This design was run with modified .lib files in place of the original ASAP7 PDK's. Gate delays, capacitances and power were changed (see the excerpt below), so these are not the results of the original ASAP7. The PDK's .lef, .gds and wire RC files are unchanged.

[src/rtl/xbus_feeder.sv]
// X-bus feeder: per-column tag configuration over a lock handshake, then broadcast of a tagged word stream.
// Optional stall timeout is enabled by defining XBUS_TIMEOUT_EN.
module xbus_feeder #(
  parameter int DATA_WIDTH     = 16,
  parameter int NUM_COL        = 4,
  parameter int TAG_W          = $clog2(NUM_COL) + 1,
  parameter int TIMEOUT_CYCLES = 1024
) (
  input  logic                     clk,
  input  logic                     rstn,
  input  logic                     cfg_start,
  input  logic [NUM_COL-1:0]       col_en,
  output logic [NUM_COL*TAG_W-1:0] tag_out,
  input  logic [NUM_COL-1:0]       tag_lock,
  output logic                     cfg_done,
  input  logic                     s_valid,
  output logic                     s_ready,
  input  logic [DATA_WIDTH-1:0]    s_data,
  input  logic [TAG_W-1:0]         s_tag,
  input  logic                     s_last,
  output logic                     bus_valid,
  output logic [DATA_WIDTH-1:0]    bus_data,
  output logic [TAG_W-1:0]         bus_tag,
  input  logic [NUM_COL-1:0]       bus_ready,
  output logic                     frame_done,
  output logic                     err
);
  localparam int KW = $clog2(NUM_COL);

  typedef enum logic [2:0] {IDLE, CFG_DRIVE, CFG_WAIT, READY, STREAM} state_e;

  state_e                         state_q;
  logic [KW-1:0]                  k_q;
  logic [NUM_COL-1:0]             col_en_q;
  logic [NUM_COL-1:0][TAG_W-1:0]  tag_q;
  logic                           bus_valid_q;
  logic [DATA_WIDTH-1:0]          bus_data_q;
  logic [TAG_W-1:0]               bus_tag_q;
  logic                           last_q;
  logic                           err_q;

  logic all_rdy, retire, accept, k_last, cfg_restart;
  logic bus_to, cfg_to, retire_any;

  assign all_rdy     = &(bus_ready | ~col_en_q);
  assign retire      = bus_valid_q & all_rdy;
  assign k_last      = (k_q == KW'(NUM_COL - 1));
  assign cfg_restart = cfg_start & ((state_q == IDLE) | (state_q == READY));
  assign cfg_done    = (state_q == READY) | (state_q == STREAM);
  // A restart in READY takes priority over a word arriving in the same cycle.
  assign s_ready     = cfg_done & (~bus_valid_q | retire) & ~cfg_restart;
  assign accept      = s_valid & s_ready;
  assign retire_any  = retire | bus_to;

  assign tag_out    = tag_q;
  assign bus_valid  = bus_valid_q;
  assign bus_data   = bus_data_q;
  assign bus_tag    = bus_tag_q;
  assign frame_done = rstn & retire_any & last_q;

`ifdef XBUS_TIMEOUT_EN
  logic [15:0] cnt_q;
  logic        bus_stall, cfg_stall, cnt_hit;
  assign bus_stall = bus_valid_q & ~all_rdy;
  assign cfg_stall = (state_q == CFG_WAIT) & ~tag_lock[k_q];
  assign cnt_hit   = (cnt_q == 16'(TIMEOUT_CYCLES - 1));
  assign bus_to    = bus_stall & cnt_hit;
  assign cfg_to    = cfg_stall & cnt_hit;
  assign err       = err_q;

  always_ff @(posedge clk) begin
    if (!rstn)                                  cnt_q <= '0;
    else if ((bus_stall | cfg_stall) & ~cnt_hit) cnt_q <= cnt_q + 16'd1;
    else                                        cnt_q <= '0;
  end
`else
  assign bus_to = 1'b0;
  assign cfg_to = 1'b0;
  assign err    = 1'b0;
`endif

  always_ff @(posedge clk) begin
    if (!rstn) begin
      state_q     <= IDLE;
      k_q         <= '0;
      col_en_q    <= '0;
      tag_q       <= '0;
      bus_valid_q <= 1'b0;
      bus_data_q  <= '0;
      bus_tag_q   <= '0;
      last_q      <= 1'b0;
      err_q       <= 1'b0;
    end else begin
      if (cfg_restart) begin
        col_en_q <= col_en;
        k_q      <= '0;
        tag_q    <= '0;
        state_q  <= CFG_DRIVE;
      end else begin
        case (state_q)
          CFG_DRIVE: begin
            if (col_en_q[k_q]) begin
              tag_q[k_q] <= {1'b1, k_q};
              state_q    <= CFG_WAIT;
            end else begin
              tag_q[k_q] <= '0;
              if (k_last) state_q <= READY;
              else        k_q     <= k_q + KW'(1);
            end
          end
          CFG_WAIT: begin
            // A lock timeout skips the column but leaves its tag as driven.
            if (tag_lock[k_q] | cfg_to) begin
              if (k_last) state_q <= READY;
              else begin
                k_q     <= k_q + KW'(1);
                state_q <= CFG_DRIVE;
              end
            end
          end
          READY:   if (accept) state_q <= STREAM;
          STREAM:  if (retire_any & last_q & ~accept) state_q <= READY;
          default: ;
        endcase
      end

      if (accept) begin
        bus_valid_q <= 1'b1;
        bus_data_q  <= s_data;
        bus_tag_q   <= s_tag;
        last_q      <= s_last;
      end else if (retire_any) begin
        bus_valid_q <= 1'b0;
      end

      if (bus_to | cfg_to) err_q <= 1'b1;
    end
  end
endmodule

[config.mk]
export PLATFORM = asap7
export DESIGN_NAME = xbus_feeder
export DESIGN_NICKNAME = d
export VERILOG_FILES = /design/src/rtl/xbus_feeder.sv
export SDC_FILE = /design/constraint.sdc
export NUM_CORES = 1
export LEC_CHECK = 0
export BUFFER_PORTS_ARGS = -buffer_cell BUFx2_ASAP7_75t_R
export CORE_ASPECT_RATIO = 1.2
export CORE_MARGIN = 1
export CORE_UTILIZATION = 45
export CORNER = WC
export DETAILED_ROUTE_END_ITERATION = 10
export GPL_TIMING_DRIVEN = 0
export PLACE_DENSITY = 0.74
export SKIP_LAST_GASP = 1
export SLEW_MARGIN = 30
export SYNTH_ARGS = -nofsm -noshare
export SYNTH_HDL_FRONTEND = slang
export SYNTH_SLANG_ARGS = --single-unit
export TNS_END_PERCENT = 10
export WC_NLDM_LIB_FILES = /design/modified/asap7sc7p5t_AO_RVT_SS_nldm_211120.lib /design/modified/asap7sc7p5t_INVBUF_RVT_SS_nldm_220122.lib /design/modified/asap7sc7p5t_OA_RVT_SS_nldm_211120.lib /design/modified/asap7sc7p5t_SIMPLE_RVT_SS_nldm_211120.lib /design/modified/asap7sc7p5t_SEQ_RVT_SS_nldm_220123.lib
[constraint.sdc]
# times in ps, capacitances in fF
create_clock -name clk -period 398 [get_ports clk]
set_input_delay 19.9 -clock clk [delete_from_list [all_inputs] [get_ports clk]]
set_output_delay 19.9 -clock clk [all_outputs]
set_load 3 [all_outputs]
[asap7_excerpts/config.mk]
# From asap7/config.mk (excerpt)
# The design's config.mk overrides what is set with ?=.
export DONT_USE_CELLS          = *x1p*_ASAP7* *xp*_ASAP7*
export DONT_USE_CELLS          += SDF* ICG*
export PLACE_DENSITY ?= 0.60
export MIN_ROUTING_LAYER       ?= M2
export MIN_CLK_ROUTING_LAYER   ?= M4
export MAX_ROUTING_LAYER       ?= M7
[asap7_excerpts/tech.lef]
# From asap7/lef/asap7_tech_1x_201209.lef (excerpt)
LAYER M1
  TYPE ROUTING ;
  DIRECTION VERTICAL ;
  PITCH 0.036 ;
  WIDTH 0.018 ;
END M1
LAYER M2
  TYPE ROUTING ;
  DIRECTION HORIZONTAL ;
  WIDTH 0.018 ;
  PITCH 0.045 0.036 ;
END M2
LAYER M3
  TYPE ROUTING ;
  DIRECTION VERTICAL ;
  PITCH 0.036 ;
  WIDTH 0.018 ;
END M3
LAYER M4
  TYPE ROUTING ;
  DIRECTION HORIZONTAL ;
  PITCH 0.048 ;
  WIDTH 0.024 ;
END M4
LAYER M5
  TYPE ROUTING ;
  DIRECTION VERTICAL ;
  PITCH 0.048 ;
  WIDTH 0.024 ;
END M5
LAYER M6
  TYPE ROUTING ;
  DIRECTION HORIZONTAL ;
  PITCH 0.064 ;
  WIDTH 0.032 ;
END M6
LAYER M7
  TYPE ROUTING ;
  DIRECTION VERTICAL ;
  PITCH 0.064 ;
  WIDTH 0.032 ;
  TYPE ROUTING ;
  DIRECTION VERTICAL ;
END M7
# From asap7/lef/asap7sc7p5t_28_R_1x_220121a.lef (excerpt)
SITE asap7sc7p5t
  CLASS CORE ;
  SIZE 0.054 BY 0.270 ;
END asap7sc7p5t
[asap7_excerpts/setRC.tcl]
# From asap7/setRC.tcl (excerpt)
# Resistance in kohm and capacitance in fF, per um of wire. Final timing uses extracted values instead.
set_layer_rc -layer M2 -resistance 4.62311E-02 -capacitance 1.84542E-01
set_layer_rc -layer M3 -resistance 3.63251E-02 -capacitance 1.53955E-01
set_layer_rc -layer M4 -resistance 2.03083E-02 -capacitance 1.89434E-01
set_layer_rc -layer M5 -resistance 1.93005E-02 -capacitance 1.71593E-01
set_layer_rc -layer M6 -resistance 1.18619E-02 -capacitance 1.76146E-01
set_layer_rc -layer M7 -resistance 1.25311E-02 -capacitance 1.47030E-01
set_wire_rc -signal -resistance 3.23151E-02 -capacitance 1.73323E-01
set_wire_rc -clock -resistance 5.13971E-02 -capacitance 1.44549E-01
[asap7_excerpts/modified/cells.lib]
/* Modified .lib (not the original ASAP7 values) */
/* An excerpt, not the whole library; the values are the modified ones that the flow read. It holds,
   for a selection of cell families, the type with the most total area after synthesis (run 1). It
   also covers part of the worst setup path after layout (run 1). Delay tables are given for some
   arcs of that path, cut to the rows and columns near its slews and loads. Where several tables fit
   an arc's edges, the slowest sets its delay; tables that set no delay on this path are left out.
   Further tables are examples, with their first few index points only. Units and nominal
   conditions, the same in each file, are given once. Everything else is left out. */
/* /design/modified/asap7sc7p5t_AO_RVT_SS_nldm_211120.lib (modified) */
library (asap7sc7p5t_AO_RVT_SS_nldm_211120) {
  delay_model : table_lookup;
  capacitive_load_unit (1,ff);
  leakage_power_unit : "1pW";
  time_unit : "1ps";
  voltage_unit : "1V";
  input_threshold_pct_fall : 50;
  input_threshold_pct_rise : 50;
  nom_voltage : 0.63;
  output_threshold_pct_fall : 50;
  output_threshold_pct_rise : 50;
  slew_lower_threshold_pct_fall : 10;
  slew_lower_threshold_pct_rise : 10;
  slew_upper_threshold_pct_fall : 90;
  slew_upper_threshold_pct_rise : 90;
  lu_table_template (delay_template_7x7_x1) {
    variable_1 : input_net_transition;
    variable_2 : total_output_net_capacitance;
  }
  cell (AO221x1_ASAP7_75t_R) {
    area : 0.1458;
    pin (Y) {
      direction : output;
      function : "(A1 * A2) + (B1 * B2) + (C)";
      timing () {
        related_pin : "B1";
        timing_sense : positive_unate;
        timing_type : combinational;
        when : "(A1 * !A2 * B2 * !C)";
        cell_fall (delay_template_7x7_x1) {
          index_1 ("20, 40, 80");
          index_2 ("0.72, 1.44, 2.88");
          values ( \
            "27.7418, 31.1534, 36.7469", \
            "31.0914, 34.5014, 40.1504", \
            "36.8315, 40.3396, 46.0867" \
          );
        }
      }
    }
    pin (A1) {
      direction : input;
      capacitance : 0.520214;
    }
    pin (A2) {
      direction : input;
      capacitance : 0.481555;
    }
    pin (B1) {
      direction : input;
      capacitance : 0.575551;
    }
    pin (B2) {
      direction : input;
      capacitance : 0.536763;
    }
    pin (C) {
      direction : input;
      capacitance : 0.532995;
    }
  }
  cell (AOI21x1_ASAP7_75t_R) {
    area : 0.11664;
    leakage_power () {
      value : 1410.84;
    }
    pin (Y) {
      direction : output;
      function : "(!A1 * !B) + (!A2 * !B)";
    }
    pin (A1) {
      direction : input;
      capacitance : 1.22505;
    }
    pin (A2) {
      direction : input;
      capacitance : 1.05357;
    }
    pin (B) {
      direction : input;
      capacitance : 1.26896;
    }
  }
}
/* /design/modified/asap7sc7p5t_INVBUF_RVT_SS_nldm_220122.lib (modified) */
library (asap7sc7p5t_INVBUF_RVT_SS_nldm_211120) {
  lu_table_template (delay_template_7x7_x1) {
    variable_1 : input_net_transition;
    variable_2 : total_output_net_capacitance;
  }
  cell (BUFx6f_ASAP7_75t_R) {
    area : 0.1458;
    leakage_power () {
      value : 5091.94;
    }
    pin (Y) {
      direction : output;
      function : "A";
      timing () {
        related_pin : "A";
        timing_sense : positive_unate;
        timing_type : combinational;
        cell_rise (delay_template_7x7_x1) {
          index_1 ("20, 40, 80");
          index_2 ("2.88, 5.76");
          values ( \
            "28.6993, 32.8312", \
            "35.9472, 40.0528", \
            "46.1595, 50.479" \
          );
        }
      }
    }
    pin (A) {
      direction : input;
      capacitance : 1.19759;
    }
  }
  cell (INVx1_ASAP7_75t_R) {
    area : 0.04374;
    leakage_power () {
      value : 579.87;
    }
    pin (Y) {
      direction : output;
      function : "!A";
    }
    pin (A) {
      direction : input;
      capacitance : 0.590341;
    }
  }
  cell (INVx5_ASAP7_75t_R) {
    area : 0.10206;
    pin (Y) {
      direction : output;
      function : "!A";
      timing () {
        related_pin : "A";
        timing_sense : negative_unate;
        timing_type : combinational;
        cell_fall (delay_template_7x7_x1) {
          index_1 ("10, 20");
          index_2 ("2.88, 5.76");
          values ( \
            "9.1236, 12.1126", \
            "12.153, 15.7835" \
          );
        }
      }
    }
    pin (A) {
      direction : input;
      capacitance : 2.75175;
    }
  }
}
/* /design/modified/asap7sc7p5t_OA_RVT_SS_nldm_211120.lib (modified) */
library (asap7sc7p5t_OA_RVT_SS_nldm_211120) {
  lu_table_template (delay_template_7x7_x1) {
    variable_1 : input_net_transition;
    variable_2 : total_output_net_capacitance;
  }
  power_lut_template (power_template_7x7_x1) {
    variable_1 : input_transition_time;
    variable_2 : total_output_net_capacitance;
  }
  cell (OA211x2_ASAP7_75t_R) {
    area : 0.11664;
    leakage_power () {
      value : 1032.57;
    }
    pin (Y) {
      direction : output;
      function : "(A1 * B * C) + (A2 * B * C)";
      timing () {
        related_pin : "B";
        timing_sense : positive_unate;
        timing_type : combinational;
        when : "(A1 * !A2 * C)";
        cell_rise (delay_template_7x7_x1) {
          index_1 ("10, 20, 40");
          index_2 ("1.44, 2.88");
          values ( \
            "37.4409, 43.5067", \
            "39.8984, 45.9581", \
            "44.719, 50.76" \
          );
        }
      }
      internal_power () {
        related_pin : "C";
        when : "(!A1 * A2 * B)";
        rise_power (power_template_7x7_x1) {
          index_1 ("5, 10, 20");
          index_2 ("1.44, 2.88");
          values ( \
            "0.144204, 0.147983", \
            "0.143526, 0.147316", \
            "0.142332, 0.146423" \
          );
        }
      }
    }
    pin (A1) {
      direction : input;
      capacitance : 0.438942;
    }
    pin (A2) {
      direction : input;
      capacitance : 0.466961;
    }
    pin (B) {
      direction : input;
      capacitance : 0.353994;
    }
    pin (C) {
      direction : input;
      capacitance : 0.363901;
    }
  }
}
/* /design/modified/asap7sc7p5t_SIMPLE_RVT_SS_nldm_211120.lib (modified) */
library (asap7sc7p5t_SIMPLE_RVT_SS_nldm_211120) {
  lu_table_template (delay_template_7x7_x1) {
    variable_1 : input_net_transition;
    variable_2 : total_output_net_capacitance;
  }
  power_lut_template (power_template_7x7_x1) {
    variable_1 : input_transition_time;
    variable_2 : total_output_net_capacitance;
  }
  cell (AND3x1_ASAP7_75t_R) {
    area : 0.08748;
    leakage_power () {
      value : 738.822;
    }
    pin (Y) {
      direction : output;
      function : "(A * B * C)";
      timing () {
        related_pin : "A";
        timing_sense : positive_unate;
        timing_type : combinational;
        cell_rise (delay_template_7x7_x1) {
          index_1 ("5, 10, 20");
          index_2 ("0.72, 1.44, 2.88");
          values ( \
            "33.0103, 39.0153, 49.4332", \
            "34.2563, 40.2259, 50.6736", \
            "37.1125, 43.0997, 53.54" \
          );
        }
      }
    }
    pin (A) {
      direction : input;
      capacitance : 0.636455;
    }
    pin (B) {
      direction : input;
      capacitance : 0.592914;
    }
    pin (C) {
      direction : input;
      capacitance : 0.591998;
    }
  }
  cell (NAND2x1_ASAP7_75t_R) {
    area : 0.08748;
    leakage_power () {
      value : 591.542;
    }
    pin (Y) {
      direction : output;
      function : "(!A) + (!B)";
      timing () {
        related_pin : "B";
        timing_sense : negative_unate;
        timing_type : combinational;
        cell_rise (delay_template_7x7_x1) {
          index_1 ("20, 40");
          index_2 ("0.72, 1.44");
          values ( \
            "11.0552, 14.0614", \
            "14.5565, 18.5143" \
          );
        }
      }
      internal_power () {
        related_pin : "B";
        rise_power (power_template_7x7_x1) {
          index_1 ("5, 10");
          index_2 ("0.72, 1.44, 2.88");
          values ( \
            "0.154834, 0.159677, 0.1632", \
            "0.148475, 0.154539, 0.158739" \
          );
        }
      }
    }
    pin (A) {
      direction : input;
      capacitance : 0.971144;
    }
    pin (B) {
      direction : input;
      capacitance : 0.970666;
    }
  }
  cell (NOR2x1_ASAP7_75t_R) {
    area : 0.08748;
    leakage_power () {
      value : 689.79;
    }
    pin (Y) {
      direction : output;
      function : "(!A * !B)";
      timing () {
        related_pin : "A";
        timing_sense : negative_unate;
        timing_type : combinational;
        cell_rise (delay_template_7x7_x1) {
          index_1 ("5, 10, 20");
          index_2 ("0.72, 1.44, 2.88");
          values ( \
            "8.92461, 11.9007, 17.7878", \
            "9.96915, 12.9673, 18.8787", \
            "11.7774, 14.798, 20.7453" \
          );
        }
      }
    }
    pin (A) {
      direction : input;
      capacitance : 0.855587;
    }
    pin (B) {
      direction : input;
      capacitance : 0.869645;
    }
  }
  cell (OR2x2_ASAP7_75t_R) {
    area : 0.08748;
    leakage_power () {
      value : 1481.14;
    }
    pin (Y) {
      direction : output;
      function : "(A) + (B)";
    }
    pin (A) {
      direction : input;
      capacitance : 0.41627;
    }
    pin (B) {
      direction : input;
      capacitance : 0.428402;
    }
  }
  cell (OR4x1_ASAP7_75t_R) {
    area : 0.10206;
    pin (Y) {
      direction : output;
      function : "(A) + (B) + (C) + (D)";
      timing () {
        related_pin : "B";
        timing_sense : positive_unate;
        timing_type : combinational;
        cell_fall (delay_template_7x7_x1) {
          index_1 ("10, 20");
          index_2 ("1.44, 2.88, 5.76");
          values ( \
            "57.7397, 67.3255, 83.2118", \
            "59.4418, 69.026, 84.9073" \
          );
        }
      }
    }
    pin (A) {
      direction : input;
      capacitance : 0.487509;
    }
    pin (B) {
      direction : input;
      capacitance : 0.448694;
    }
    pin (C) {
      direction : input;
      capacitance : 0.445151;
    }
    pin (D) {
      direction : input;
      capacitance : 0.461952;
    }
  }
  cell (TIELOx1_ASAP7_75t_R) {
    area : 0.04374;
    leakage_power () {
      value : 1.09042;
    }
    pin (L) {
      direction : output;
      function : "0";
    }
  }
  cell (XOR2x2_ASAP7_75t_R) {
    area : 0.16038;
    leakage_power () {
      value : 2600.31;
    }
    pin (Y) {
      direction : output;
      function : "(A * !B) + (!A * B)";
      timing () {
        related_pin : "A";
        timing_sense : positive_unate;
        timing_type : combinational;
        when : "!B";
        cell_rise (delay_template_7x7_x1) {
          index_1 ("5, 10");
          index_2 ("1.44, 2.88");
          values ( \
            "35.6363, 42.2231", \
            "37.2076, 43.7803" \
          );
        }
      }
    }
    pin (A) {
      direction : input;
      capacitance : 1.06754;
    }
    pin (B) {
      direction : input;
      capacitance : 1.13546;
    }
  }
}
/* /design/modified/asap7sc7p5t_SEQ_RVT_SS_nldm_220123.lib (modified) */
library (asap7sc7p5t_SEQ_RVT_SS_nldm_220123) {
  lu_table_template (delay_template_7x7) {
    variable_1 : input_net_transition;
    variable_2 : total_output_net_capacitance;
  }
  power_lut_template (passive_power_template_7x1) {
    variable_1 : input_transition_time;
  }
  cell (DFFHQNx1_ASAP7_75t_R) {
    area : 0.2916;
    leakage_power () {
      value : 3116.76;
    }
    pin (QN) {
      direction : output;
      function : "IQN";
      timing () {
        related_pin : "CLK";
        timing_sense : non_unate;
        timing_type : rising_edge;
        cell_rise (delay_template_7x7) {
          index_1 ("80, 160");
          index_2 ("0.72, 1.44, 2.88");
          values ( \
            "61.3117, 66.4438, 74.8296", \
            "71.1661, 76.2949, 84.6806" \
          );
        }
      }
    }
    pin (CLK) {
      direction : input;
      capacitance : 0.576163;
      internal_power () {
        when : "(!D * !QN)";
        fall_power (passive_power_template_7x1) {
          index_1 ("5, 10");
          values ( \
            "0.509971, 0.507595" \
          );
        }
      }
    }
    pin (D) {
      direction : input;
      capacitance : 0.676897;
    }
    ff (IQN,IQNN) {
      clocked_on : "CLK";
      next_state : "!D";
    }
  }
}
# results with the modified .lib
=== Yosys cells after proc, flatten, opt, wreduce, memory -nomap -nowiden ===
Index checks and enable logic that the tools add are counted.

* Register bits after elaboration: 42
* Bits in latches: 0
* Bits in writable memories: 0
* ROM bits: 0
* Input port bits: 36
* Output and inout bits: 36
* Word-level logic and storage cells: 82
* Memories kept: 0

* $add $sub $neg: 1
* Multipliers: 0
* Divide/modulo/power cells: 0
* $lt $le $gt $ge: 2
* Eq/ne operators: 14
* Shift-type cells: 0
* Multiplexer cells: 22
* Bitwise gates (word level): 20
* Reduce and logical (&&, ||, !) cells: 11

{| class="wikitable"
|+ Operator list
! cell !! number
|-
| 3-bit two-way mux || 6
|-
| 12-bit bitwise AND || 1
|-
| 12-bit bitwise mux || 1
|-
| 12-bit two-way mux || 1
|-
| 12-bit NOT || 1
|-
| 3-bit case mux with 4 select lines || 1
|-
| 5-bit AND reduction || 2
|-
| 1-bit bitwise AND || 9
|-
| 3-bit inequality test, second input constant || 3
|-
| 2-bit two-way mux || 4
|-
| 3-bit demux with 2-bit select || 1
|-
| 3-bit by 2-bit equality test with 1-bit output, second input constant || 2
|-
| 2-bit inequality test, second input constant || 3
|-
| 1-bit two-way mux || 5
|-
| 5-bit nonzero test || 1
|-
| 1-bit binary-select mux with 2-bit select || 2
|-
| 4-bit inequality test, second input constant || 1
|-
| 1-bit NOT || 4
|-
| 4-bit NOT || 1
|-
| 4-bit OR || 1
|-
| 2-bit case mux with 2 select lines || 1
|-
| 4-bit AND reduction || 1
|-
| 2-bit nonzero test || 2
|-
| 4-bit nonzero test || 1
|-
| other kinds (13) || 15
|}

=== Logic depth before layout (Yosys ltp) ===
Gate-level depths: netlist (run 1).

* Depth after elaboration: 13
* Depth in mapped cells: 9
* Mapped depth without buffers: 6

=== Least setup slack after synthesis (run 1) ===
OpenSTA, ideal clock, no wires.

* Kind: flip-flop to flip-flop
* Start point: register state_q[2]
* End point: register last_q
* Setup time: 18.2 ps
* Arrival time: 343.8 ps
* Data required time: 379.8 ps
* Setup slack: 36.0 ps
* Cell stages (with the launch flop): 10
* Buffers on the path: 4
* Period minus slack after synthesis: 362.0 ps
* Cells stage by stage: DFFHQNx1 -> BUFx12f -> INVx5 -> OR4x1 -> AO221x1 -> BUFx12f -> BUFx12f -> NAND2x1 -> OA211x2 -> BUFx6f

* Cells in the longest elaborated chain, start to end: 6
* Elaborated cells on any way between the ends: 10
* Those cells by class: eq/ne (2); bitwise (7); reduce/logical (1)

{| class="wikitable"
|+ RTL lines
! element !! RTL line !! RTL
|-
| start, declared || 32 || <nowiki>state_e state_q;</nowiki>
|-
| start signal, assigned || 84 || <nowiki>state_q <= IDLE;</nowiki>
|-
| start signal, assigned || 98 || <nowiki>state_q <= CFG_DRIVE;</nowiki>
|-
| start signal, assigned || 104 || <nowiki>state_q <= CFG_WAIT;</nowiki>
|-
| 3-bit by 2-bit equality test with 1-bit output / 3-bit logical NOT (equally long branches) || 48, 49 ||
|-
| 1-bit OR || 48 || <nowiki>assign cfg_restart = cfg_start & ((state_q == IDLE) | (state_q == READY));</nowiki>
|-
| 1-bit bitwise AND || 48 ||
|-
| 1-bit NOT || 51 || <nowiki>assign s_ready = cfg_done & (~bus_valid_q | retire) & ~cfg_restart;</nowiki>
|-
| 1-bit bitwise AND (*) || 51 ||
|-
| 1-bit bitwise AND (*) || 52 || <nowiki>assign accept = s_valid & s_ready;</nowiki>
|-
| end signal, assigned || 131 || <nowiki>last_q <= s_last;</nowiki>
|-
| end, declared || 39 || <nowiki>logic last_q;</nowiki>
|}

Every way passes the cells marked *; elsewhere a longest branch is shown, timed or not.
A chain may end at the register's enable or synchronous reset.

=== Worst setup path in the final report (run 1) ===
* Start point: register state_q[2]
* End point: register bus_data_q[13], in the netlist bus_data[13]

* Cells in the longest elaborated chain, start to end: 6
* Elaborated cells on any way between the ends: 10
* Those cells by class: eq/ne (2); bitwise (7); reduce/logical (1)

{| class="wikitable"
|+ RTL lines
! element !! RTL line !! RTL
|-
| 3-bit by 2-bit equality test with 1-bit output / 3-bit logical NOT (equally long branches) || 48, 49 ||
|-
| 1-bit OR || 48 ||
|-
| 1-bit bitwise AND || 48 ||
|-
| 1-bit NOT || 51 ||
|-
| 1-bit bitwise AND (*) || 51 ||
|-
| 1-bit bitwise AND (*) || 52 ||
|-
| end signal, assigned || 129 || <nowiki>bus_data_q <= s_data;</nowiki>
|-
| end, declared || 37 || <nowiki>logic [DATA_WIDTH-1:0] bus_data_q;</nowiki>
|}

Marked as above.

=== Use of the excerpt's cells after synthesis (run 1) ===
{| class="wikitable"
|+ Cells by type
! library cell !! number !! area of all instances (um^2)
|-
| DFFHQNx1 || 42 || 12.247
|-
| OA211x2 || 28 || 3.266
|-
| NAND2x1 || 33 || 2.887
|-
| INVx1 || 44 || 1.925
|-
| BUFx6f || 11 || 1.604
|-
| AOI21x1 || 9 || 1.050
|-
| OR2x2 || 10 || 0.875
|-
| AND3x1 || 9 || 0.787
|-
| NOR2x1 || 5 || 0.437
|-
| AO221x1 || 2 || 0.292
|-
| OR4x1 || 2 || 0.204
|-
| XOR2x2 || 1 || 0.160
|-
| INVx5 || 1 || 0.102
|-
| TIELOx1 || 1 || 0.044
|-
| other types (14) || 64 || 7.290
|-
| all cells || 262 || 33.170
|}

=== Slew, load and delay along the final worst setup path (run 1) ===
With extracted wires. A load is pins plus wire; the timer also models wire resistance, so a delay can differ from the table's value at that load.

* Kind: flip-flop to flip-flop
* Launch clock arrival: 98.4 ps

{| class="wikitable"
|+ Arcs
! library cell !! pins !! transitions !! wire delay to the input (ps) !! input transition (ps) !! fanout !! load (fF) !! cell delay (ps)
|-
| DFFHQNx1 || CLK to QN || rise to rise || 0.0 || 83.1 || 1 || 2.41 || 72.3
|-
| BUFx12f || A to Y || rise to rise || 0.2 || 35.5 || 5 || 5.77 || 34.4
|-
| INVx5 || A to Y || rise to fall || 0.9 || 16.4 || 8 || 4.77 || 13.0
|-
| OR4x1 || B to Y || fall to fall || 0.3 || 14.9 || 2 || 1.85 || 61.3
|-
| AO221x1 || B1 to Y || fall to fall || 0.2 || 33.0 || 1 || 2.41 || 37.0
|-
| BUFx12f || A to Y || fall to fall || 0.2 || 22.8 || 7 || 12.94 || 37.3
|-
| BUFx12f || A to Y || fall to fall || 0.6 || 21.8 || 10 || 10.92 || 35.6
|-
| NAND2x1 || B to Y || fall to rise || 1.2 || 20.3 || 1 || 0.61 || 10.6
|-
| OA211x2 || B to Y || rise to rise || 0.1 || 14.3 || 1 || 1.34 || 38.1
|-
| BUFx6f || A to Y || rise to rise || 0.1 || 20.3 || 1 || 0.76 || 25.8
|}

* Arrival time: 467.6 ps
* Data required time: 481.2 ps
* Setup slack: 13.6 ps

# results with the modified .lib
==> qor.yml, run 1 <==
synth:
  synth_top_cell_area_share_pct: 36.9
  synth_flop_cell: "DFFHQNx1"
  avgSynthCellArea_um2: 0.127
  syn_inst: 262
  syn_nets: 298
  syn-cell-area_um2: 33.2
  synth.distinct_cells: 28
  yosysWarnings: 1
  synth_seq_cells: 42
  yosys.cell_count.top_type: "INVx1"
  synth_commonest_cells: "INVx1 (44), DFFHQNx1 (42), NAND2x1 (33)"
  ys_async_sr_fraction_pct: 0
  synthTopCellsByArea: "DFFHQNx1 (37%), OA211x2 (9.8%), NAND2x1 (8.7%), INVx1 (5.8%), BUFx6f (4.8%)"
  ys_seq_area_share_pct: 36.9
  yosysTopAreaCell: "DFFHQNx1"
critical_path:
  rr_worst_depth: 9
  r2r_start: "state_q[2]"
  path_max_fanout: 10
  critPathCaptureType: "flop"
  crit_type: "flop to flop"
  reg2reg_to: "bus_data[13]"
  cp_slowest_stage_delay_ps: 72
  setup.worst_path.start_class: "flop"
  arrival_ps: 468
  rrSetupSlack_ps: 14
  crit_path_cell_trace: "BUFx12f > INVx5 > OR4x1 > AO221x1 > BUFx12f > BUFx12f > NAND2x1 > OA211x2 > BUFx6f"
  critPathSlowestCell: "DFFHQNx1"
  crit_buf_inv: 5
  critPathMostFrequentCell: "BUFx12f"
  cp_top_family: "buffers and inverters"
  crit_required_ps: 481
detailed_routing:
  wl_m4_um: 36
  viasPerCell: 5.62
  ant_nets: 0
  m2_length_um: 237
  drcViolationCount: 0
  num_vias: 2449
  dr_wl_m3_um: 295
  drt_iter0_markers: 48
  dr.pass1.iters: 3
  routedWlPerCell_um: 1.40
  routed_wl_um: 612
die:
  core_um2: 71.4
  initial_core_util_pct: 46.5
  core.rowCount: 34
  fp.dieW_um: 9.84
  io_pins: 72
  die_h_um: 11.4
  die-area_um2: 112
place:
  placed_cell_area_um2: 40.2
  place_congestion: 0.512
  placed_cells: 399
  port_buffers: 69
  dp_hpwl_um: 458
  dp_slack_ps: 23.0
final_layout:
  layout-drive-gt1-share_pct: 53.0
  final_cell_count_no_fill: 436
  syn2layout_area_growth_pct: 29.3
  final_area_um2: 42.9
  fin_nets: 403
  diodes: 0
hold_path:
  holdPathEnd: "state_q[1]"
  hold_path.class: "primary input to flop"
  min_path_cells: 6
  min_from: "s_valid"
clock_tree:
  cts_buffer_depth: 2
  clkTransAtPathRegs_ps: 83
  clock_sinks: 42
  cts.repair.resized: 0
  htree_num_levels: 2
  cts_tree: "done"
  clock_latency_ps: 98
  cts_root_buffer: "BUFx2"
  cts_buffers: 5
timing:
  hold_viol: 0
  relSlewSlack_pct: 72.4
  period_share_pct: 96.6
  period_minus_slack_ps: 384
  rsz0062_at_grt: "no"
  finalSetupTns_ps: 0
  clock-skew-final_ps: 11.0
  timing.fmax_mhz: 2600
  finalSetupViolations: 0
  tightestPinTransition_ps: 88.2
  finalMaxSlewViolations: 0
  setup_slack_ps: 13.6
global_route:
  grt_pass1_wl_um: 1040
  grt_use_total_pct: 6.99
  overflow: 0
  grt_start_max_net_pins: 14
  grt_pass1_vias: 2489
status:
  status: "finished clean"
power:
  power_per_cell_area_mw_per_mm2: 11000
  total_power_mw: 0.470
  ir_drop_mv: 3.34
  p_leak_nw: 539
job:
  cap_violations: 0
-- worst max-delay path by stage --
stage	startpoint	to	slack, ps	cells after the start
3_5_place_dp	state_q[2]	bus_tag[1]	23	9
6_report	state_q[2]	bus_data[13]	14	9
4_1_cts	state_q[2]	bus_data[13]	8	9
2_1_floorplan	state_q[2]	last_q	36	9
5_1_grt	state_q[2]	bus_data[13]	3	9
3_3_place_gp	state_q[2]	bus_data[13]	24	9
-- tightest hold or removal path, stage by stage --
cell and delay [ps]:
BUFx2 23, OR3x1 21, OA21x2 27, AOI21x1 8, NAND2x1 12, AOI211x1 15
-- cell type report --
class | instances | area [µm²]
clock inverter | 3 | 0.233
inverter | 45 | 2.03
fill | 410 | 28.5
tap | 68 | 1.98
multi-input combinational | 133 | 13.7
buffer | 41 | 5.13
tie | 1 | 0.0437
clock buffer | 5 | 0.365
sequential | 42 | 12.2
timing repair buffer | 98 | 7.14
-- power breakdown --
part | total (mW) | leakage [nW] | switching, mW | internal (mW)
clock network | 0.0592 | 7.14 | 0.0396 | 0.0196
logic | 0.252 | 424 | 0.103 | 0.149
registers | 0.158 | 107 | 0.0125 | 0.146
-- per-stage QoR --
stage                     hold slack, ps  utilization [%]
final                               4.05             60.1
after global placement              50.1             56.3
after detailed placement            50.1             56.3
after CTS                           2.97             59.9
after global routing                5.75             60.1
after floorplan                     48.4                -
-- per-layer routing --
layer	track usage (%)	part of all wire, %
M2	14.5	39
M3	13.9	48
M4	2.15	5.9
M5	3.65	6.7
M6	0	0
M7	0	0
-- flip-flops by register name, indices dropped and copies added, names as in the netlist --
name       flops
bus_data      16
tag_out       12
col_en_q       4
bus_tag        3
state_q        3
k_q            2
bus_valid      1
last_q         1
-- kinds of logic (layout without fill, tap and decap cells) --
kind of cell | count (synthesis) | count (layout) | share of synthesized area (%)
xor gates and xnor gates | 1 | 1 | 0.484
and+or+nand+nor | 74 | 74 | 20.1
DFF | 42 | 42 | 36.9
buffers and inverters | 86 | 192 | 21.6
other | 1 | 1 | 0.132
AOI/OAI and AO/OA | 58 | 58 | 20.7
-- cells in the final DEF (no fill, tap or decap), types with 6 or more instances in the layout --
cell type / synthesis / routed
BUFx2: 10 / 113
INVx1: 44 / 44
DFFHQNx1: 42 / 42
NAND2x1: 33 / 33
OA211x2: 28 / 28
BUFx3: 14 / 14
BUFx6f: 11 / 11
OR2x2: 10 / 10
AND3x1: 9 / 9
AOI21x1: 9 / 9
AO21x1: 7 / 7
BUFx12f: 6 / 6
OR3x1: 6 / 6
-- repair_timing --
action                                 CTS  global route
hold buffers                            27             0
endpoints found under the hold margin   25             0
setup buffers                            0             2
setup endpoints to repair                0             8
No activity file was read; power rests on OpenSTA's default activity.
==> run 2: changes to the inputs <==
- CORE_UTILIZATION: 45 -> 53
- PLACE_DENSITY: 0.74 -> 0.84
# results with the modified .lib
==> run 2 against run 1 <==
  * Flip-flop and latch count unchanged
  * Largest power group unchanged
  * Power up 3.0%
  * Non-clock buffer count up 1
  * Highest routed layer unchanged
  * Largest cell class unchanged
  * Critical path type unchanged
  * Die area down 12%
  * Routed wire length up 0.49%
==> qor.yml, run 2 (synthesis gave the netlist of run 1 again) <==
clock_tree:
  clkTransAtPathRegs_ps: 84
  cts_buffer_depth: 2
  cts_root_buffer: "BUFx2"
  cts_buffers: 5
  clock_sinks: 42
  htree_num_levels: 2
  clock_latency_ps: 98
  cts_tree: "done"
  cts.repair.resized: 0
timing:
  finalSetupTns_ps: 0
  finalSetupViolations: 0
  timing.fmax_mhz: 2600
  clock-skew-final_ps: 11.2
  period_share_pct: 96.8
  fin_hold_ws_ps: 5.99
  hold_viol: 0
  relSlewSlack_pct: 73.0
  tightestPinTransition_ps: 86.3
  setup_slack_ps: 12.7
  period_minus_slack_ps: 385
  rsz0062_at_grt: "no"
  finalMaxSlewViolations: 0
final_layout:
  layout-drive-gt1-share_pct: 52.8
  final_area_um2: 43.0
  diodes: 0
  final_common_cell: "BUFx2"
  fin_nets: 404
  final_cell_mix: "BUFx2 (114), INVx1 (45), DFFHQNx1 (42)"
  largest_reg_flops: 16
  syn2layout_area_growth_pct: 29.5
  postLayoutCoreUtil_pct: 71.5
place:
  dp_hpwl_um: 453
  dp_slack_ps: 23.9
  port_buffers: 69
  placed_cell_area_um2: 40.0
  place_congestion: 0.507
critical_path:
  crit_required_ps: 480
  arrival_ps: 467
  crit_type: "flop to flop"
  path_max_fanout: 10
  setup.worst_path.start_class: "flop"
  critPathCaptureType: "flop"
detailed_routing:
  dr_wl_m3_um: 301
  ant_nets: 0
  routed.top_layer: "M5"
  routedWlPerCell_um: 1.43
  drcViolationCount: 0
  drt_iter0_markers: 46
  dr.pass1.iters: 2
  num_vias: 2501
  wl_m4_um: 47
  m2_length_um: 221
  routed_wl_um: 615
  viasPerCell: 5.80
global_route:
  grt_pass1_wl_um: 997
  grt_use_total_pct: 7.83
  grt_pass1_vias: 2417
  grt_start_max_net_pins: 14
  overflow: 0
status:
  status: "finished clean"
die:
  core_um2: 60.1
  die-area_um2: 98.3
  die_h_um: 10.7
  io_pins: 72
  core.rowCount: 31
  initial_core_util_pct: 55.2
  fp.dieW_um: 9.22
hold_path:
  hold_path.class: "primary input to flop"
job:
  cap_violations: 0
power:
  power_per_cell_area_mw_per_mm2: 11300
  ir_drop_mv: 2.79
  p_leak_nw: 544
-- run 2: cell count changes in the layout (fill, tap and decap cells not counted) --
cell / previous run / this run
INVx2: 1 / 0
BUFx2: 113 / 114
INVx1: 44 / 45
INVx3: 1 / 0
BUFx12f: 6 / 7
-- run 2: path summary, 6_finish.rpt --
path / from / endpoint / slack [ps] / cells after the start
worst min register to register: tag_out[1] / tag_out[1] / 48 / 1
worst max register to register: state_q[2] / bus_tag[2] / 13 / 9
worst min-delay path: s_valid / state_q[1] / 6 / 6
worst max-delay path: state_q[2] / bus_tag[2] / 13 / 9
-- run 2: worst max-delay path, cell delays in order, from the launching register on --
cell and delay [ps]:
DFFHQNx1 72, BUFx12f 34, INVx5 13, OR4x1 61
AO221x1 37, BUFx12f 37, BUFx12f 35, NAND2x1 10
OA211x2 38, BUFx6f 26
-- run 2: area by class of cell --
class                   instances  area (µm²)
fillers                       306        17.1
repair buffers                 99        7.22
clock buffers                   6       0.627
tie cells                       1      0.0437
plain buffers                  41        5.13
multi-input cells             133        13.7
well taps                      62        1.81
clock inverters                 2       0.146
inverters                      45        2.03
flip-flops and latches         42        12.2
-- run 2: power by group --
group          total (mW)  internal, mW  switching, mW
logic               0.252         0.149          0.103
clock network      0.0730        0.0334         0.0396
registers           0.158         0.146         0.0127
total               0.484         0.328          0.155
-- run 2: through the flow --
| stage | cells | power (mW) |
|---|---|---|
| floorplan | 262 | 0.370 |
| global placement | 393 | 0.405 |
| detailed placement | 393 | 0.407 |
| CTS | 426 | 0.481 |
| global route | 431 | 0.499 |
| finish | 431 | 0.484 |
-- run 2: repair_timing --
| action | in CTS | in global routing |
|---|---|---|
| setup buffers | 0 | 2 |
| hold endpoints to repair | 25 | 1 |
| endpoints found under the setup margin | 0 | 1 |
| hold buffers | 25 | 3 |
-- run 2: layer usage --
metal	track usage, %	vias up
M1	-	1044
M2	14.7	1266
M3	17.0	139
M4	2.46	52
M5	3.91	0
M6	0	0
M7	0	-
==> run 3: changes to the inputs <==
- CELL_PAD_IN_SITES_DETAIL_PLACEMENT: default -> 0
- CELL_PAD_IN_SITES_GLOBAL_PLACEMENT: default -> 1
- CORE_UTILIZATION: 53 -> 41
- PLACE_DENSITY: 0.84 -> 0.85
# results with the modified .lib
==> run 3 against run 2 <==
  * Sequential share of layout area increased by 0.087 points
  * Flip-flop and latch count unchanged
  * Worst hold slack improved by 5.1 ps
  * Global-route usage decreased by 1.2 points
  * Utilization decreased by 17 points
  * Combinational power about the same
  * Register-to-register slack improved by 4 ps
  * First-iteration DRC count increased by 52%
  * Power decreased by 4.8%
==> qor.yml, run 3 (synthesis gave the netlist of run 1 again) <==
status:
  status: "finished clean"
detailed_routing:
  num_vias: 2466
  viasPerCell: 5.63
  routed_wl_um: 611
  dr.pass1.iters: 2
  drcViolationCount: 0
  drt_iter0_markers: 70
  ant_nets: 0
  routedWlPerCell_um: 1.39
power:
  swShare_pct: 32.6
  p_leak_nw: 536
  total_power_mw: 0.461
  p_int_mw: 0.310
  seq_power_share_pct: 34.3
  ir_drop_mv: 2.47
  power_per_cell_area_mw_per_mm2: 10800
  clockPowerShare_pct: 11.0
  combPwrFrac_pct: 54.8
  switching_power_mw: 0.150
timing:
  tightestPinTransition_ps: 85.5
  finalSetupViolations: 0
  period_share_pct: 95.9
  rsz0062_at_grt: "no"
  finalSetupTns_ps: 0
  relSlewSlack_pct: 73.3
  hold_viol: 0
  finalMaxSlewViolations: 0
  timing.fmax_mhz: 2620
  period_minus_slack_ps: 382
  fin_hold_ws_ps: 11.1
  clock-skew-final_ps: 9.93
global_route:
  grt_pass1_wl_um: 1020
  grt_start_max_net_pins: 12
  overflow: 0
  grt_use_total_pct: 6.65
  grt_pass1_vias: 2435
die:
  io_pins: 72
  die-area_um2: 121
  core_um2: 79.3
  fp.dieW_um: 10.2
  core.rowCount: 36
  die_h_um: 11.9
  initial_core_util_pct: 41.8
critical_path:
  critPathCaptureType: "flop"
  path_max_fanout: 10
  crit_required_ps: 476
  crit_path_cell_trace: "BUFx12f > INVx5 > OR4x1 > AO221x1 > BUFx12f > BUFx12f > NAND2x1 > OA211x2 > BUFx3"
  crit_type: "flop to flop"
  critPathMostFrequentCell: "BUFx12f"
  setup.worst_path.start_class: "flop"
  crit_buf_inv: 5
  cp_top_family: "buffers and inverters"
  cp_slowest_stage_delay_ps: 70
  critPathSlowestCell: "DFFHQNx1"
  arrival_ps: 460
final_layout:
  postLayoutCoreUtil_pct: 54.0
  fin_nets: 403
  largest_reg_flops: 16
  diodes: 0
  layout-drive-gt1-share_pct: 52.7
  final_common_cell: "BUFx2"
  final_cell_mix: "BUFx2 (113), INVx1 (44), DFFHQNx1 (42)"
  syn2layout_area_growth_pct: 29.1
clock_tree:
  cts_tree: "done"
  htree_num_levels: 2
  cts_root_buffer: "BUFx2"
  clock_sinks: 42
  clock_latency_ps: 96
  clkTransAtPathRegs_ps: 70
  cts.repair.resized: 0
  cts_buffer_depth: 2
  cts_buffers: 5
place:
  dp_hpwl_um: 462
  place_congestion: 0.495
  port_buffers: 69
job:
  cap_violations: 0
hold_path:
  hold_path.class: "primary input to flop"
[run 3: changes by cell type in the layout (fill, tap and decap cells not counted), sizes merged]
cell	before	now
BUF	146	144
INV	47	46
[run 3: cell type report]
class / instances / area (µm²)
Inverter: 45 / 2.03
Fill cell: 469 / 36.4
Sequential cell: 42 / 12.2
Clock buffer: 5 / 0.365
Tie cell: 1 / 0.0437
Multi-Input combinational cell: 133 / 13.7
Buffer: 41 / 5.13
Tap cell: 72 / 2.10
Clock inverter: 1 / 0.0583
Timing Repair Buffer: 98 / 7.14
[run 3: worst reg2reg max path, stage by stage, from the launching register on]
cell      delay (ps)
DFFHQNx1          70
BUFx12f           34
INVx5             13
OR4x1             62
AO221x1           37
BUFx12f           38
BUFx12f           37
NAND2x1           12
OA211x2           35
BUFx3             27
[run 3: worst paths after layout]
kind,slack [ps],cells past startpoint,startpoint,endpoint
max,16,9,state_q[2],bus_data[4]
min,11,6,s_valid,state_q[1]
max reg2reg,16,9,state_q[2],bus_data[4]
min reg2reg,49,1,tag_out[1],tag_out[1]
[run 3: power by group through the flow]
stage               Combinational (mW)  Clock [mW]  Sequential (mW)
finish                           0.252      0.0504            0.158
global placement                 0.244           0            0.163
floorplan                        0.209           0            0.162
CTS                              0.250      0.0526            0.158
global route                     0.264      0.0553            0.159
detailed placement               0.245           0            0.163
[run 3: per-stage QoR]
step	cell area [µm²]	cells	worst slack, ps
3_5_place_dp	40.3	403	22.4
6_report	42.8	438	16.4
2_1_floorplan	33.2	262	36.0
5_1_grt	42.8	438	4.33
3_3_place_gp	40.3	403	23.7
4_1_cts	42.5	434	10.3
[run 3: timing repair]
item / CTS / global route
hold buffers: 25 / 2
endpoints found under the hold margin: 25 / 1
setup buffers: 0 / 2
endpoints found under the setup margin: 0 / 11
[run 3: layer usage]
metal | vias to the layer above | wire length, µm | global-route usage [%]
M1 | 1040 | - | -
M5 | 0 | 48 | 3.44
M7 | - | 0 | 0
M2 | 1248 | 229 | 13.4
M6 | 0 | 0 | 0
M4 | 52 | 47 | 2.53
M3 | 126 | 286 | 13.3
